===== src/rtl/slot_bus_pkg.sv =====
`timescale 1ns/1ps
`default_nettype none
// ============================================================================
// Module   : slot_bus_pkg
// Brief    : Shared types and widths for the slot bus MMIO initiator.
// Revision : 1.0 - initial release
// ============================================================================
package slot_bus_pkg;

    localparam int REG_AW  = 5;
    localparam int DW      = 32;
    localparam int SLOT_IW = 6;

    typedef enum logic [1:0] {
        OP_WRITE = 2'd0,
        OP_READ  = 2'd1,
        OP_POLL  = 2'd2
    } op_t;

    typedef enum logic [1:0] {
        ST_OK      = 2'd0,
        ST_TIMEOUT = 2'd1,
        ST_BADSLOT = 2'd2
    } status_t;

    // Encoding 3 is reserved and behaves as a plain read.
    function automatic op_t decode_op(input logic [1:0] raw);
        case (raw)
            2'd0:    return OP_WRITE;
            2'd2:    return OP_POLL;
            default: return OP_READ;
        endcase
    endfunction

endpackage : slot_bus_pkg
`default_nettype wire


===== src/rtl/slot_bus_master_if.sv =====
`timescale 1ns/1ps
`default_nettype none
// ============================================================================
// Module   : slot_bus_master_if
// Brief    : Command/response handshake plus broadcast slot bus bundle.
// Revision : 1.0 - initial release
// ============================================================================
interface slot_bus_master_if
    import slot_bus_pkg::*;
#(
    parameter int NUM_SLOTS = 8,
    parameter int TO_W      = 16
);
    logic                      cmd_valid;
    logic                      cmd_ready;
    logic [1:0]                cmd_op;
    logic [SLOT_IW-1:0]        cmd_slot;
    logic [REG_AW-1:0]         cmd_reg;
    logic [DW-1:0]             cmd_data;
    logic [DW-1:0]             cmd_mask;
    logic [TO_W-1:0]           cmd_timeout;

    logic                      resp_valid;
    logic                      resp_ready;
    logic [DW-1:0]             resp_data;
    logic [1:0]                resp_status;

    logic [NUM_SLOTS-1:0]      slot_cs;
    logic                      slot_read;
    logic                      slot_write;
    logic [REG_AW-1:0]         slot_addr;
    logic [DW-1:0]             slot_wr_data;
    logic [DW*NUM_SLOTS-1:0]   slot_rd_data;

    modport master (
        input  cmd_valid, cmd_op, cmd_slot, cmd_reg, cmd_data, cmd_mask, cmd_timeout,
        input  resp_ready, slot_rd_data,
        output cmd_ready, resp_valid, resp_data, resp_status,
        output slot_cs, slot_read, slot_write, slot_addr, slot_wr_data
    );

    modport slave (
        output cmd_valid, cmd_op, cmd_slot, cmd_reg, cmd_data, cmd_mask, cmd_timeout,
        output resp_ready, slot_rd_data,
        input  cmd_ready, resp_valid, resp_data, resp_status,
        input  slot_cs, slot_read, slot_write, slot_addr, slot_wr_data
    );

endinterface : slot_bus_master_if
`default_nettype wire


===== src/rtl/slot_rd_mux.sv =====
`timescale 1ns/1ps
`default_nettype none
// ============================================================================
// Module   : slot_rd_mux
// Brief    : Picks one slot's read word out of the flat read-data vector.
// Revision : 1.0 - initial release
// ============================================================================
module slot_rd_mux
    import slot_bus_pkg::*;
#(
    parameter int NUM_SLOTS = 8
) (
    input  wire logic [DW*NUM_SLOTS-1:0] i_rd_data_flat,
    input  wire logic [SLOT_IW-1:0]      i_sel,
    output      logic [DW-1:0]           o_rd_word
);

    // Out-of-range selects yield zero.
    always_comb begin
        o_rd_word = '0;
        for (int i = 0; i < NUM_SLOTS; i++) begin
            if (i_sel == SLOT_IW'(i)) begin
                o_rd_word = i_rd_data_flat[DW*i +: DW];
            end
        end
    end

endmodule : slot_rd_mux
`default_nettype wire


===== src/rtl/slot_bus_master.sv =====
`timescale 1ns/1ps
`default_nettype none
// ============================================================================
// Module   : slot_bus_master
// Brief    : Single-command MMIO initiator (write/read/poll) for the slot bus.
// Revision : 1.0 - initial release
// ============================================================================
module slot_bus_master
    import slot_bus_pkg::*;
#(
    parameter int NUM_SLOTS = 8,
    parameter int TO_W      = 16
) (
    input  wire logic              clk,
    input  wire logic              reset_n,
    slot_bus_master_if.master      bus
);

    typedef enum logic [1:0] {
        S_IDLE = 2'd0,
        S_XFER = 2'd1,
        S_GAP  = 2'd2,
        S_RESP = 2'd3
    } state_t;

    localparam logic [SLOT_IW:0]    c_num_slots = (SLOT_IW+1)'(NUM_SLOTS);
    localparam logic [NUM_SLOTS-1:0] c_cs_lsb   = NUM_SLOTS'(1);

    state_t               r_state;
    op_t                  r_op;
    logic [SLOT_IW-1:0]   r_slot;
    logic [DW-1:0]        r_data;
    logic [DW-1:0]        r_mask;
    logic [TO_W-1:0]      r_timeout;
    logic [TO_W-1:0]      r_attempt;

    logic [NUM_SLOTS-1:0] r_cs;
    logic                 r_read;
    logic                 r_write;
    logic [REG_AW-1:0]    r_addr;
    logic [DW-1:0]        r_wr_data;
    logic                 r_resp_valid;
    logic [DW-1:0]        r_resp_data;
    status_t              r_resp_status;

    op_t                  w_cmd_op;
    logic                 w_slot_ok;
    logic [NUM_SLOTS-1:0] w_cmd_cs;
    logic [DW-1:0]        w_rd_word;
    logic                 w_match;

    slot_rd_mux #(
        .NUM_SLOTS (NUM_SLOTS)
    ) u_rd_mux (
        .i_rd_data_flat (bus.slot_rd_data),
        .i_sel          (r_slot),
        .o_rd_word      (w_rd_word)
    );

    assign w_cmd_op  = decode_op(bus.cmd_op);
    assign w_slot_ok = ({1'b0, bus.cmd_slot} < c_num_slots);
    assign w_cmd_cs  = c_cs_lsb << bus.cmd_slot;
    assign w_match   = (((w_rd_word ^ r_data) & r_mask) == '0);

    // Strobes default low every cycle; they are only raised on entry to XFER.
    always_ff @(posedge clk or negedge reset_n) begin
        if (!reset_n) begin
            r_state       <= S_IDLE;
            r_op          <= OP_WRITE;
            r_slot        <= '0;
            r_data        <= '0;
            r_mask        <= '0;
            r_timeout     <= '0;
            r_attempt     <= '0;
            r_cs          <= '0;
            r_read        <= 1'b0;
            r_write       <= 1'b0;
            r_addr        <= '0;
            r_wr_data     <= '0;
            r_resp_valid  <= 1'b0;
            r_resp_data   <= '0;
            r_resp_status <= ST_OK;
        end else begin
            r_cs    <= '0;
            r_read  <= 1'b0;
            r_write <= 1'b0;
            case (r_state)
                S_IDLE: begin
                    if (bus.cmd_valid) begin
                        r_op      <= w_cmd_op;
                        r_slot    <= bus.cmd_slot;
                        r_data    <= bus.cmd_data;
                        r_mask    <= bus.cmd_mask;
                        r_timeout <= bus.cmd_timeout;
                        r_attempt <= '0;
                        r_addr    <= bus.cmd_reg;
                        r_wr_data <= bus.cmd_data;
                        if (!w_slot_ok) begin
                            r_state       <= S_RESP;
                            r_resp_valid  <= 1'b1;
                            r_resp_data   <= '0;
                            r_resp_status <= ST_BADSLOT;
                        end else begin
                            r_state <= S_XFER;
                            r_cs    <= w_cmd_cs;
                            r_write <= (w_cmd_op == OP_WRITE);
                            r_read  <= (w_cmd_op != OP_WRITE);
                        end
                    end
                end
                S_XFER: begin
                    if (r_op == OP_WRITE) begin
                        r_state       <= S_RESP;
                        r_resp_valid  <= 1'b1;
                        r_resp_data   <= '0;
                        r_resp_status <= ST_OK;
                    end else if (r_op != OP_POLL || w_match) begin
                        r_state       <= S_RESP;
                        r_resp_valid  <= 1'b1;
                        r_resp_data   <= w_rd_word;
                        r_resp_status <= ST_OK;
                    end else if (r_attempt == r_timeout) begin
                        r_state       <= S_RESP;
                        r_resp_valid  <= 1'b1;
                        r_resp_data   <= w_rd_word;
                        r_resp_status <= ST_TIMEOUT;
                    end else begin
                        r_attempt <= r_attempt + 1'b1;
                        r_state   <= S_GAP;
                    end
                end
                S_GAP: begin
                    r_state <= S_XFER;
                    r_cs    <= c_cs_lsb << r_slot;
                    r_read  <= 1'b1;
                end
                S_RESP: begin
                    if (bus.resp_ready) begin
                        r_resp_valid <= 1'b0;
                        r_state      <= S_IDLE;
                    end
                end
                default: r_state <= S_IDLE;
            endcase
        end
    end

    assign bus.cmd_ready    = (r_state == S_IDLE);
    assign bus.resp_valid   = r_resp_valid;
    assign bus.resp_data    = r_resp_data;
    assign bus.resp_status  = r_resp_status;
    assign bus.slot_cs      = r_cs;
    assign bus.slot_read    = r_read;
    assign bus.slot_write   = r_write;
    assign bus.slot_addr    = r_addr;
    assign bus.slot_wr_data = r_wr_data;

endmodule : slot_bus_master
`default_nettype wire


===== src/flat_wrapper.sv =====
// flat-port wrapper written by rule: the top's interface ports become plain ports
module slot_bus_master_flat import slot_bus_pkg::*;
#(
    parameter int NUM_SLOTS = 8,
    parameter int TO_W      = 16
)
  (clk, reset_n, bus_cmd_valid, bus_cmd_op, bus_cmd_slot, bus_cmd_reg, bus_cmd_data, bus_cmd_mask, bus_cmd_timeout, bus_resp_ready, bus_slot_rd_data, bus_cmd_ready, bus_resp_valid, bus_resp_data, bus_resp_status, bus_slot_cs, bus_slot_read, bus_slot_write, bus_slot_addr, bus_slot_wr_data);
  slot_bus_master_if #(.NUM_SLOTS(NUM_SLOTS), .TO_W(TO_W)) bus_i ();
  input  wire logic clk;
  input  wire logic reset_n;
  input wire logic [$bits(bus_i.cmd_valid)-1:0] bus_cmd_valid;
  input wire logic [$bits(bus_i.cmd_op)-1:0] bus_cmd_op;
  input wire logic [$bits(bus_i.cmd_slot)-1:0] bus_cmd_slot;
  input wire logic [$bits(bus_i.cmd_reg)-1:0] bus_cmd_reg;
  input wire logic [$bits(bus_i.cmd_data)-1:0] bus_cmd_data;
  input wire logic [$bits(bus_i.cmd_mask)-1:0] bus_cmd_mask;
  input wire logic [$bits(bus_i.cmd_timeout)-1:0] bus_cmd_timeout;
  input wire logic [$bits(bus_i.resp_ready)-1:0] bus_resp_ready;
  input wire logic [$bits(bus_i.slot_rd_data)-1:0] bus_slot_rd_data;
  output wire logic [$bits(bus_i.cmd_ready)-1:0] bus_cmd_ready;
  output wire logic [$bits(bus_i.resp_valid)-1:0] bus_resp_valid;
  output wire logic [$bits(bus_i.resp_data)-1:0] bus_resp_data;
  output wire logic [$bits(bus_i.resp_status)-1:0] bus_resp_status;
  output wire logic [$bits(bus_i.slot_cs)-1:0] bus_slot_cs;
  output wire logic [$bits(bus_i.slot_read)-1:0] bus_slot_read;
  output wire logic [$bits(bus_i.slot_write)-1:0] bus_slot_write;
  output wire logic [$bits(bus_i.slot_addr)-1:0] bus_slot_addr;
  output wire logic [$bits(bus_i.slot_wr_data)-1:0] bus_slot_wr_data;
  assign bus_i.cmd_valid = bus_cmd_valid;
  assign bus_i.cmd_op = bus_cmd_op;
  assign bus_i.cmd_slot = bus_cmd_slot;
  assign bus_i.cmd_reg = bus_cmd_reg;
  assign bus_i.cmd_data = bus_cmd_data;
  assign bus_i.cmd_mask = bus_cmd_mask;
  assign bus_i.cmd_timeout = bus_cmd_timeout;
  assign bus_i.resp_ready = bus_resp_ready;
  assign bus_i.slot_rd_data = bus_slot_rd_data;
  assign bus_cmd_ready = bus_i.cmd_ready;
  assign bus_resp_valid = bus_i.resp_valid;
  assign bus_resp_data = bus_i.resp_data;
  assign bus_resp_status = bus_i.resp_status;
  assign bus_slot_cs = bus_i.slot_cs;
  assign bus_slot_read = bus_i.slot_read;
  assign bus_slot_write = bus_i.slot_write;
  assign bus_slot_addr = bus_i.slot_addr;
  assign bus_slot_wr_data = bus_i.slot_wr_data;
  slot_bus_master #(.NUM_SLOTS(NUM_SLOTS), .TO_W(TO_W)) u_core (.clk(clk), .reset_n(reset_n), .bus(bus_i));
endmodule

===== config.mk =====
export PLATFORM = ihp-sg13g2
export DESIGN_NAME = slot_bus_master_flat
export DESIGN_NICKNAME = d
export VERILOG_FILES = /design/src/rtl/slot_bus_pkg.sv /design/src/rtl/slot_bus_master_if.sv /design/src/rtl/slot_rd_mux.sv /design/src/rtl/slot_bus_master.sv /design/src/flat_wrapper.sv
export SDC_FILE = /design/constraint.sdc
export NUM_CORES = 1
export LEC_CHECK = 0
export ABC_AREA = 1
export BUFFER_PORTS_ARGS = -buffer_cell sg13g2_buf_2
export CAP_MARGIN = 5
export CELL_PAD_IN_SITES_DETAIL_PLACEMENT = 0
export CELL_PAD_IN_SITES_GLOBAL_PLACEMENT = 1
export CORE_MARGIN = 30
export CORE_UTILIZATION = 41
export DETAILED_ROUTE_END_ITERATION = 8
export PLACE_DENSITY_LB_ADDON = 0.12
export SYNTH_ARGS = -nofsm -noshare
export SYNTH_HDL_FRONTEND = slang
export SYNTH_SLANG_ARGS = --single-unit

===== constraint.sdc =====
create_clock -name clk -period 3.7 [get_ports clk]
set_input_delay 0.37 -clock clk [delete_from_list [all_inputs] [get_ports clk]]
set_output_delay 0.37 -clock clk [all_outputs]
set_load 0.05 [all_outputs]

Word-level counts from Yosys, hierarchy flattened
Cells that the tools add are included.

word-level totals
  flip-flop bits (word level) = 156
  bits of input ports = 353
  output and inout port bits = 83

operators by class
  add/subtract/negate cells = 1
  order comparisons = 1
  eq/ne operators = 20
  shift-type cells = 2
  mux-type cells = 49
  bitwise logic cells = 2
  reductions and logical operators = 15

operator list
  kind                     count
  $mux W32                 13
  $mux W16                 4
  $pmux W32 S2             1
  $and A32 B32 Y32         1
  $logic_not A32 Y1        1
  $pmux W16 S2             1
  $xor A32 B32 Y32         1
  $eq A6 B3 Y1 const B     4
  $mux W2                  10
  $add A16 B1 Y16 const B  1
  $eq A16 B16 Y1           1
  $mux W8                  2
  $pmux W8 S2              1
  $shl A1 B6 Y8 const A    2
  $ne A2 B2 Y1 const B     7
  $eq A6 B2 Y1 const B     2
  $mux W1                  12
  $reduce_and A5 Y1        2
  $logic_not A2 Y1         4
  $pmux W2 S2              2
  $pmux W2 S4              1
  $eq A2 B2 Y1 const B     3
  $eq A6 B1 Y1 const B     1
  $logic_not A6 Y1         1
  10 further kinds         12

Depth between registers and ports, before layout
Gate-level depths: netlist of run 1.

  word-level depth = 16
  mapped depth = 24
  depth with buffers taken out = 20

By module
From an unflattened synthesis of run 1, not the netlist that was laid out.

unflattened totals
  cell total of the unflattened synthesis = 1306
  area total of the unflattened synthesis = 18029.5 µm²

modules (own cells, without submodules)
  module           times used  cells an instance  area each (µm²)  sequential area each (µm²)
  slot_bus_master  1           750                13230.5          7642.3
  slot_rd_mux      1           556                4799.1           0.0

Worst setup path after synthesis of run 1
OpenSTA, ideal clock, no wires.

  path kind = reg-to-reg
  start point = reg u_core.r_slot[3]
  end point = reg u_core.r_resp_data[10] (netlist: u_core.bus.resp_data[10])
  data arrival time = 1776 ps
  required time = 3581 ps
  slack = 1805 ps
  cell stages (with the launch flop) = 24
  path buffers = 5
  period minus slack after synthesis = 1895 ps
  cells stage by stage = dfrbpq_1 -> nor2_2 -> buf_8 -> nand2_2 -> nor2_2 -> buf_8 -> nand2_1 -> o21ai_1 -> nor2_2 -> nand2_1 -> nand2_1 -> nand3_1 -> nand2_1 -> nor2_2 -> nand2_2 -> nor2_2 -> nand2_2 -> nand4_1 -> buf_8 -> nand3_1 -> buf_8 -> buf_16 -> nand2_2 -> nand2_2

between the ends
  word-level cells in the longest chain between the ends = 16

RTL lines
  item                    line                    text
  from (decl)             slot_bus_master.sv:31   logic [SLOT_IW-1:0] r_slot;
  from (signal assigned)  slot_bus_master.sv:91   r_slot <= bus.cmd_slot;
  $logic_not A6 Y1        slot_rd_mux.sv:22       if (i_sel == SLOT_IW'(i)) begin
  $mux W32 (7 in series)  slot_rd_mux.sv:22
  $mux W32 (*)            slot_rd_mux.sv:22
  $xor A32 B32 Y32        slot_bus_master.sv:63   assign w_match = (((w_rd_word ^ r_data) & r_mask) == '0);
  $and A32 B32 Y32        slot_bus_master.sv:63
  $logic_not A32 Y1       slot_bus_master.sv:63
  $logic_or A1 B1 Y1      slot_bus_master.sv:117  end else if (r_op != OP_POLL || w_match) begin
  $mux W32                slot_bus_master.sv:117
  $mux W32                slot_bus_master.sv:112  if (r_op == OP_WRITE) begin
  $pmux W32 S2            slot_bus_master.sv:87   case (r_state)
  to (signal assigned)    slot_bus_master.sv:120  r_resp_data <= w_rd_word;
  to (signal assigned)    slot_bus_master.sv:125  r_resp_data <= w_rd_word;
  to (decl)               slot_bus_master.sv:43   logic [DW-1:0] r_resp_data;

Every way passes the cells marked *; elsewhere a longest branch is shown, timed or not. The select of a mux whose other input is x is not followed.
A chain may end at the register's enable or synchronous reset.

Final worst setup path of run 1
  start point = reg u_core.r_slot[1]
  end point = reg u_core.r_resp_data[18] (netlist: u_core.bus.resp_data[18])

Same word-level chain as after synthesis.

==> results of run 1 <==
## cell type report
cell class / count / area, um2 / share of cell area, %
clock buffers: 49 / 1500 / 6.33
clock inverters: 4 / 21.8 / 0.0916
inverters: 124 / 686 / 2.89
multi-input cells: 995 / 9090 / 38.2
flip-flops and latches: 156 / 7640 / 32.2
repair buffers: 552 / 4820 / 20.3
## power by group
part / internal (uW) / total, uW / switching, uW
logic: 790 / 2230 / 1440
clock network: 1280 / 1890 / 606
registers: 3010 / 3260 / 247
total: 5090 / 7390 / 2300
## Yosys cell counts
master	n	share of area, %
nand3b_1	3	0.21
inv_1	120	3.5
nor2b_1	7	0.34
buf_16	3	0.74
nor2_1	101	4.0
a21oi_1	73	3.6
a21o_1	2	0.14
nor2_2	35	2.1
dfrbpq_1	156	41
buf_1	33	1.3
xor2_1	8	0.63
nand2_1	378	15
nor3_2	1	0.089
nand2b_1	7	0.34
buf_4	10	0.79
nand3_1	79	3.9
mux2_1	54	5.3
o21ai_1	88	4.3
xnor2_1	8	0.63
nor4_1	2	0.12
and2_1	2	0.098
inv_2	3	0.12
nand4_1	64	3.8
nor3_1	4	0.20
inv_4	1	0.059
buf_2	7	0.34
buf_8	18	2.3
nand2_2	79	4.7
## cells by family after synthesis
| family | share of synthesized area [%] |
|---|---|
| AO/OA/AOI/OAI | 8.07 |
| XOR/XNOR | 1.26 |
| flip-flops | 41.5 |
| AND/OR/NAND/NOR | 34.7 |
| buffers and inverters | 9.20 |
| multiplexers | 5.32 |
## per-stage QoR
step	hold slack (ns)	util, %	cell area [um2]	power [uW]	worst slack [ns]
2_1_floorplan	0.267	-	18400	4800	1.80
3_3_place_gp	0.277	49.6	22200	5500	0.542
3_5_place_dp	0.281	49.6	22200	5520	0.465
4_1_cts	0.148	53.0	23800	7410	0.440
5_1_grt	0.137	53.0	23800	7720	0.0997
6_report	0.177	53.0	23800	7390	0.499
## routing by layer
layer / vias to the layer above / global-route usage, %
Metal5: - / 0
Metal4: 2 / 0.187
Metal1: 5542 / -
Metal2: 5090 / 28.3
Metal3: 245 / 19.1
## worst max-delay path, stage by stage, from the launching register on
cell and delay (ns):
dfrbpq_1 0.22, inv_2 0.04, nor3_2 0.15, nand2_2 0.10, nor2_2 0.18, buf_1 0.30, buf_1 0.29, nand2_1 0.09
nand2_1 0.05, nor2_1 0.06, nand3_1 0.05, nand3_1 0.13, nand2_1 0.11, nor2_2 0.04, nand2_1 0.04, nor2_2 0.03
nand2_2 0.05, nand4_1 0.26, nand3_1 0.26, buf_2 0.21, buf_1 0.26, nand2_2 0.09, nand2_2 0.03
## registers in the layout, summed over array words and instances (netlist names)
name	count
u_core.r_attempt	16
u_core.bus.slot_addr	5
u_core.r_timeout	16
u_core.bus.resp_data	32
u_core.bus.slot_write	1
u_core.bus.resp_status	2
u_core.r_slot	6
u_core.bus.slot_cs	8
u_core.bus.slot_read	1
u_core.r_mask	32
u_core.r_op	2
u_core.bus.slot_wr_data	32
u_core.bus.resp_valid	1
u_core.r_state	2
## how the worst min path moves through the flow
stage | from | slack (ns) | to
detailed placement | u_core.bus.resp_data[25] | 0.28 | u_core.bus.resp_data[25]
global route | bus_cmd_data[5] | 0.14 | u_core.bus.slot_wr_data[5]
floorplan | u_core.r_attempt[8] | 0.27 | u_core.r_attempt[8]
global placement | u_core.bus.resp_data[29] | 0.28 | u_core.bus.resp_data[29]
finish | bus_cmd_data[17] | 0.18 | u_core.bus.slot_wr_data[17]
CTS | bus_cmd_data[5] | 0.15 | u_core.bus.slot_wr_data[5]
==> results.py, run 1 <==
metrics = {
    "critical_path": {
        "crit_path_end_kind": "flop",
        "reg2reg_slack_ns": 0.50,
        "crit_type": "flop to flop",
        "r2r_start": "u_core.r_slot[1]",
        "r2r_end": "u_core.bus.resp_data[18]",
        "start_kind": "flop",
        "worstRegToRegCells": 22,
        "required_ns": 3.95,
        "endpoint": "u_core.bus.resp_data[18]",
        "crit_start": "u_core.r_slot[1]",
        "cp_max_fo": 8,
        "crit_arrival_ns": 3.45,
    },
    "drt": {
        "metal4_length_mm": 1.84,
        "wl_metal2_mm": 34.5,
        "drc": 0,
        "vias": 10900,
        "wl_metal3_mm": 30.7,
        "drt-total-wl_mm": 67.1,
        "drt_first_pass_iters": 5,
        "first_iter_violations": 572,
        "viasPerCell": 5.79,
        "ant_nets": 0,
        "top_layer_used": "Metal5",
        "wire_per_inst_um": 35.7,
    },
    "synthesis": {
        "yosysUniqueCellTypes": 28,
        "avgSynthCellArea_um2": 13.7,
        "syn_nets": 1699,
        "syn_area_um2": 18400,
        "syn_inst": 1346,
        "yosys_warnings": 1,
        "yosysSeqAreaShare_pct": 41.5,
        "synth_seq_cells": 156,
    },
    "power_and_ir_drop": {
        "p_per_area_nw_per_um2": 311,
        "leakage_uw": 1.44,
        "ir_drop_uv": 10700,
    },
    "placed_design": {
        "place_inst": 1827,
        "dp_hpwl_mm": 58.0,
        "port-buffer-count": 435,
        "gp_congestion": 0.611,
    },
    "finish": {
        "fin_nets": 2231,
        "final_cell_mix": "buf_2 (443), nand2_1 (378), dfrbpq_1 (156)",
        "fin_cells": 1880,
        "n_antenna_cell": 0,
        "drive_gt1_share_pct": 32.6,
        "syn2layout_area_growth_pct": 29.0,
        "fillers": 2755,
        "final_common_cell": "buf_2",
    },
    "global_route": {
        "antenna_found_initial": 0,
        "grt_max_degree": 17,
        "grt_pass1_wl_mm": 92.2,
        "grt_pass1_vias": 11100,
        "grt.total_usage_pct": 11.6,
        "grt-ovfl-total": 0,
    },
    "clocking": {
        "clk_pin_slew_worst_paths_ns": 0.03,
        "cts_tree": "done",
        "clk_latency_ns": 0.37,
        "h-tree-depth": 5,
        "clockBufferDepth": 3,
        "clkSinkCount": 156,
        "cts_made_buffers": 49,
        "root_buffer": "buf_8",
        "cts_hold_buf": 0,
        "postCtsSetupRepairBufs": 0,
        "cts_resized": 0,
    },
    "timing": {
        "relSlewSlack_pct": 81.1,
        "fin_crit_ns": 3.20,
        "period_share_pct": 86.5,
        "setup-violations-final": 0,
        "worst_pin_slew_ns": 0.475,
        "rsz0062_at_grt": "false",
        "fanout_violations": 1,
        "hold_viol_final": 0,
        "fmax_mhz": 312,
        "tns_ns": 0,
        "drv_slew": 0,
        "finalClockSkew_ns": 0.00914,
    },
    "status": {
        "failed_checks": "fanout limit",
        "status": "finished with violations",
    },
    "worst_hold_path": {
        "hold_depth": 3,
        "hold_class": "input port to flop",
    },
    "floorplan": {
        "core_um2": 44800,
        "num_rows": 56,
        "start_util_pct": 41.1,
        "dieArea_um2": 74000,
        "ios": 436,
        "die-height_um": 272,
        "die_w_um": 272,
        "tap_cells": 0,
    },
    "flow_run": {
        "maxCapViolations": 0,
    },
}
(Power assumes the default switching activity.)
==> run 2, diff against run 1 <==
--- a/config.mk
+++ b/config.mk
@@ -14,6 +14,7 @@
 export CORE_UTILIZATION = 41
 export DETAILED_ROUTE_END_ITERATION = 8
 export PLACE_DENSITY_LB_ADDON = 0.12
+export RECOVER_POWER = 50
 export SYNTH_ARGS = -nofsm -noshare
 export SYNTH_HDL_FRONTEND = slang
 export SYNTH_SLANG_ARGS = --single-unit
==> run 2 against run 1 <==
Compared with the run above:
- first-iteration DRC count is 3.8% higher
- global-route usage stayed put
- largest power group unchanged
- largest cell class unchanged
- routed wire length hardly changed
- total power is 0.42% lower
- clock power hardly changed
- sequential share of layout area is 0.13 points higher
- the flow still finishes with violations (fanout limit)
- clock skew is 0.00066 ns lower
- register-to-register slack better by 0.02 ns
- design area is 0.41% lower
- final cell count stayed put
- combinational power hardly changed
==> results.py, run 2 (synthesis results as in run 1) <==
metrics = {
    "floorplan": {
        "start_util_pct": 41.1,
        "die-height_um": 272,
        "num_rows": 56,
        "die_w_um": 272,
        "core_um2": 44800,
        "tap_cells": 0,
        "ios": 436,
        "dieArea_um2": 74000,
    },
    "finish": {
        "syn2layout_area_growth_pct": 28.4,
        "drive_gt1_share_pct": 29.7,
        "final_cell_mix": "buf_2 (389), nand2_1 (378), buf_1 (162)",
        "n_antenna_cell": 0,
        "fin_cells": 1880,
        "layout.area.seq_um2": 7640,
        "fin_area_um2": 23700,
        "final_common_cell": "buf_2",
        "fin_nets": 2231,
        "multi_input_area_um2": 9090,
        "fillers": 2781,
    },
    "status": {
        "status": "finished with violations",
        "failed_checks": "fanout limit",
    },
    "clocking": {
        "cts_resized": 0,
        "cts_tree": "done",
        "clk_latency_ns": 0.37,
        "postCtsSetupRepairBufs": 0,
        "h-tree-depth": 5,
        "root_buffer": "buf_8",
        "clkSinkCount": 156,
        "clk_pin_slew_worst_paths_ns": 0.03,
        "cts_hold_buf": 0,
        "clockBufferDepth": 3,
        "cts_made_buffers": 49,
    },
    "critical_path": {
        "start_kind": "flop",
        "required_ns": 3.95,
        "crit_type": "flop to flop",
        "crit_arrival_ns": 3.43,
        "crit_path_end_kind": "flop",
        "cp_max_fo": 8,
    },
    "global_route": {
        "grt_pass1_vias": 11100,
        "grt_max_degree": 17,
        "grt-ovfl-total": 0,
        "grt.total_usage_pct": 11.6,
        "grt_pass1_wl_mm": 92.2,
        "antenna_found_initial": 0,
    },
    "drt": {
        "first_iter_violations": 594,
        "wl_metal3_mm": 30.7,
        "drc": 0,
        "top_layer_used": "Metal5",
        "wire_per_inst_um": 35.7,
        "drt_first_pass_iters": 5,
        "viasPerCell": 5.77,
        "ant_nets": 0,
        "drt-total-wl_mm": 67.1,
        "metal4_length_mm": 2.19,
        "wl_metal2_mm": 34.2,
        "vias": 10800,
    },
    "placed_design": {
        "place_inst": 1827,
        "gp_congestion": 0.611,
        "port-buffer-count": 435,
        "dpl-instance-area_um2": 22200,
        "dp_hpwl_mm": 58.0,
    },
    "timing": {
        "setup-violations-final": 0,
        "fanout_violations": 1,
        "relSlewSlack_pct": 81.1,
        "finalClockSkew_ns": 0.00848,
        "fin_crit_ns": 3.19,
        "period_share_pct": 86.1,
        "fmax_mhz": 314,
        "tns_ns": 0,
        "fin_hold_ws_ns": 0.176,
        "drv_slew": 0,
        "rsz0062_at_grt": "false",
        "worst_pin_slew_ns": 0.475,
        "hold_viol_final": 0,
    },
    "power_and_ir_drop": {
        "leakage_uw": 1.44,
        "ir_drop_uv": 7190,
        "p_per_area_nw_per_um2": 311,
    },
    "worst_hold_path": {
        "hold_class": "input port to flop",
    },
    "flow_run": {
        "maxCapViolations": 0,
    },
}
-- run 2: path summary, 6_finish.rpt --
path / from / end / slack, ns / cells past startpoint
worst max-delay path: u_core.r_slot[1] / u_core.bus.resp_data[18] / 0.51 / 22
worst min-delay path: bus_cmd_data[17] / u_core.bus.slot_wr_data[17] / 0.18 / 3
worst max register to register: u_core.r_slot[1] / u_core.bus.resp_data[18] / 0.51 / 22
worst min register to register: u_core.bus.resp_data[24] / u_core.bus.resp_data[24] / 0.29 / 2
max in group asynchronous: reset_n / u_core.r_state[1] / 2.43 / 4
min in group asynchronous: reset_n / u_core.r_attempt[3] / 0.43 / 1
-- run 2: layout make-up --
class | count | area share (%)
clock buffer | 49 | 6.36
clock inverter | 4 | 0.0920
inverter | 124 | 2.90
multi-input combinational | 995 | 38.4
sequential | 156 | 32.3
timing repair buffer | 552 | 19.9
-- run 2: through the flow --
step                setup WS, ns  util [%]  power [uW]
floorplan                   1.80         -        4800
finish                     0.514      52.8        7360
global placement           0.542      49.6        5500
detailed placement         0.465      49.6        5520
CTS                        0.440      53.0        7410
global route              0.0997      52.8        7690
-- run 2: metal layers --
metal,vias up,global-route usage [%]
Metal2,5039,28.3
Metal1,5541,-
Metal3,262,19.1
Metal4,4,0.187
Metal5,-,0
-- run 2: worst max-delay path: stages (launching register included) --
cell      delay (ns)
dfrbpq_1        0.22
inv_2           0.04
nor3_2          0.14
nand2_2         0.09
nor2_2          0.18
buf_1           0.31
buf_1           0.29
nand2_1         0.09
nand2_1         0.06
nor2_1          0.06
nand3_1         0.05
nand3_1         0.12
nand2_2         0.08
nor2_2          0.04
nand2_1         0.06
nor2_2          0.05
nand2_2         0.04
nand4_1         0.26
nand3_1         0.26
buf_2           0.21
buf_1           0.27
nand2_2         0.10
nand2_2         0.03
-- run 2: where the power goes --
group | switching, uW | internal (uW)
combinational | 1450 | 761
clock | 603 | 1280
sequential | 246 | 3010
==> run 3, diff against run 2 <==
--- a/config.mk
+++ b/config.mk
@@ -10,8 +10,8 @@
 export CAP_MARGIN = 5
 export CELL_PAD_IN_SITES_DETAIL_PLACEMENT = 0
 export CELL_PAD_IN_SITES_GLOBAL_PLACEMENT = 1
-export CORE_MARGIN = 30
-export CORE_UTILIZATION = 41
+export CORE_MARGIN = 18
+export CORE_UTILIZATION = 38
 export DETAILED_ROUTE_END_ITERATION = 8
 export PLACE_DENSITY_LB_ADDON = 0.12
 export RECOVER_POWER = 50
==> constraint.sdc (replaced) <==
create_clock -name clk -period 3.44 [get_ports clk]
set_input_delay 0.344 -clock clk [delete_from_list [all_inputs] [get_ports clk]]
set_output_delay 0.344 -clock clk [all_outputs]
set_load 0.05 [all_outputs]
==> run 3 against run 2 <==
Compared with the run above:
- the flow still finishes with violations (fanout limit)
- total power up 8.0%
- largest power group unchanged
- design area about the same
- non-clock buffer count up 7
==> results.py, run 3 (synthesis results as in run 1) <==
metrics = {
    "status": {
        "status": "finished with violations",
        "failed_checks": "fanout limit",
    },
    "drt": {
        "drt_first_pass_iters": 4,
        "ant_nets": 0,
        "drc": 0,
        "drt-total-wl_mm": 63.9,
        "wire_per_inst_um": 33.9,
        "vias": 10800,
        "first_iter_violations": 575,
        "viasPerCell": 5.74,
    },
    "clocking": {
        "clk_latency_ns": 0.38,
        "cts_made_buffers": 49,
        "root_buffer": "buf_8",
        "cts_hold_buf": 0,
        "clk_pin_slew_worst_paths_ns": 0.03,
        "h-tree-depth": 5,
        "cts_tree": "done",
        "postCtsSetupRepairBufs": 0,
        "cts_resized": 0,
        "clkSinkCount": 156,
        "clockBufferDepth": 3,
    },
    "critical_path": {
        "reg2reg_slack_ns": 0.45,
        "crit_type": "flop to flop",
        "crit_path_end_kind": "flop",
        "worstRegToRegCells": 20,
        "start_kind": "flop",
        "cp_max_fo": 8,
        "crit_arrival_ns": 3.24,
        "r2r_start": "u_core.r_slot[1]",
        "crit_start": "u_core.r_slot[1]",
        "r2r_end": "u_core.bus.resp_data[13]",
        "endpoint": "u_core.bus.resp_data[13]",
        "required_ns": 3.69,
    },
    "finish": {
        "final_cell_mix": "nand2_1 (378), buf_2 (374), buf_1 (185)",
        "drive_gt1_share_pct": 28.8,
        "syn2layout_area_growth_pct": 28.5,
        "fin_area_um2": 23700,
        "final_common_cell": "nand2_1",
        "n_antenna_cell": 0,
        "fin_nets": 2238,
        "fin_cells": 1887,
    },
    "timing": {
        "setup_slack_ns": 0.447,
        "drv_slew": 0,
        "rsz0062_at_grt": "false",
        "setup-violations-final": 0,
        "worst_pin_slew_ns": 0.487,
        "relSlewSlack_pct": 80.6,
        "hold_viol_final": 0,
        "fanout_violations": 1,
        "fin_crit_ns": 2.99,
        "tns_ns": 0,
        "fin_hold_ws_ns": 0.143,
        "fmax_mhz": 334,
        "finalClockSkew_ns": 0.0205,
        "period_share_pct": 87.0,
    },
    "flow_run": {
        "maxCapViolations": 0,
    },
    "power_and_ir_drop": {
        "leakage_uw": 1.64,
        "combPwrFrac_pct": 29.8,
        "p_clk_share_pct": 26.1,
        "p_sw_share_pct": 31.6,
        "p_switching_uw": 2510,
        "p_per_area_nw_per_um2": 335,
        "ir_drop_uv": 6690,
        "pwr-share-seq_pct": 44.1,
        "p_int_uw": 5430,
    },
    "placed_design": {
        "place_inst": 1834,
        "port-buffer-count": 435,
        "preCtsSetupSlack_ns": 0.312,
        "dp_hpwl_mm": 54.5,
        "dpl-instance-area_um2": 22300,
        "gp_congestion": 0.580,
    },
    "floorplan": {
        "num_rows": 58,
        "die_w_um": 256,
        "start_util_pct": 38.2,
        "core_um2": 48200,
        "die-height_um": 256,
        "ios": 436,
        "dieArea_um2": 65600,
        "tap_cells": 0,
    },
    "global_route": {
        "grt_pass1_wl_mm": 89.2,
        "grt_max_degree": 17,
        "antenna_found_initial": 0,
        "grt-ovfl-total": 0,
        "grt_pass1_vias": 11200,
        "grt.total_usage_pct": 12.5,
    },
    "worst_hold_path": {
        "hold_depth": 3,
        "hold_class": "input port to flop",
    },
}
==> run 3: cell types whose count changed in the layout (fill, tap and decap cells not counted) <==
cell    before  now
buf_1      162  185
buf_2      389  374
buf_4        1    0
nor2_1     101  100
nor2_2      35   36
==> run 3: cell type report <==
class / instances / area [um2]
fill: 3064 / 24500
multi-input combinational: 995 / 9090
sequential: 156 / 7640
timing repair buffer: 559 / 4740
clock buffer: 49 / 1500
inverter: 124 / 686
clock inverter: 4 / 21.8
==> run 3: per-stage QoR <==
stage	power [uW]	utilization, %
finish	7940	49.1
global route	8310	49.1
CTS	8000	49.4
detailed placement	5940	46.2
global placement	5930	46.2
floorplan	5170	-
==> run 3: worst min path at each step <==
stage | from | endpoint | slack, ns
2_1_floorplan | u_core.r_attempt[8] | u_core.r_attempt[8] | 0.27
3_3_place_gp | u_core.bus.resp_data[16] | u_core.bus.resp_data[16] | 0.28
3_5_place_dp | u_core.bus.resp_status[0] | u_core.bus.resp_status[0] | 0.28
4_1_cts | bus_cmd_data[4] | u_core.bus.slot_wr_data[4] | 0.12
5_1_grt | bus_cmd_data[25] | u_core.bus.slot_wr_data[25] | 0.08
6_report | bus_cmd_data[0] | u_core.bus.slot_wr_data[0] | 0.14
==> run 3: power by group through the flow <==
stage	sequential, uW	combinational, uW	clock [uW]
floorplan	3820	1350	0
global route	3560	2590	2170
global placement	3520	2400	0
finish	3510	2370	2070
CTS	3510	2420	2070
detailed placement	3530	2410	0
==> run 3: per-layer routing <==
layer   global-route usage (%)  vias to the layer above  wire, um
Metal5                       0                        -         0
Metal4                   0.291                        0      1810
Metal3                    20.8                      228     29600
Metal2                    29.9                     5043     32500
Metal1                       -                     5553         -
==> run 3: critical path, stage by stage, from the launching register on <==
cell      delay, ns
dfrbpq_1       0.22
inv_2          0.05
nor3_2         0.18
buf_1          0.20
buf_1          0.17
buf_1          0.17
nand4_1        0.11
nand2_1        0.06
nor2_1         0.09
nand3_1        0.05
nand3_1        0.22
nand2_1        0.11
nor2_2         0.04
nand2_2        0.06
nor2_2         0.04
nand2_2        0.04
nand4_1        0.31
nand3_1        0.30
buf_1          0.30
nand2_2        0.09
nand2_2        0.04
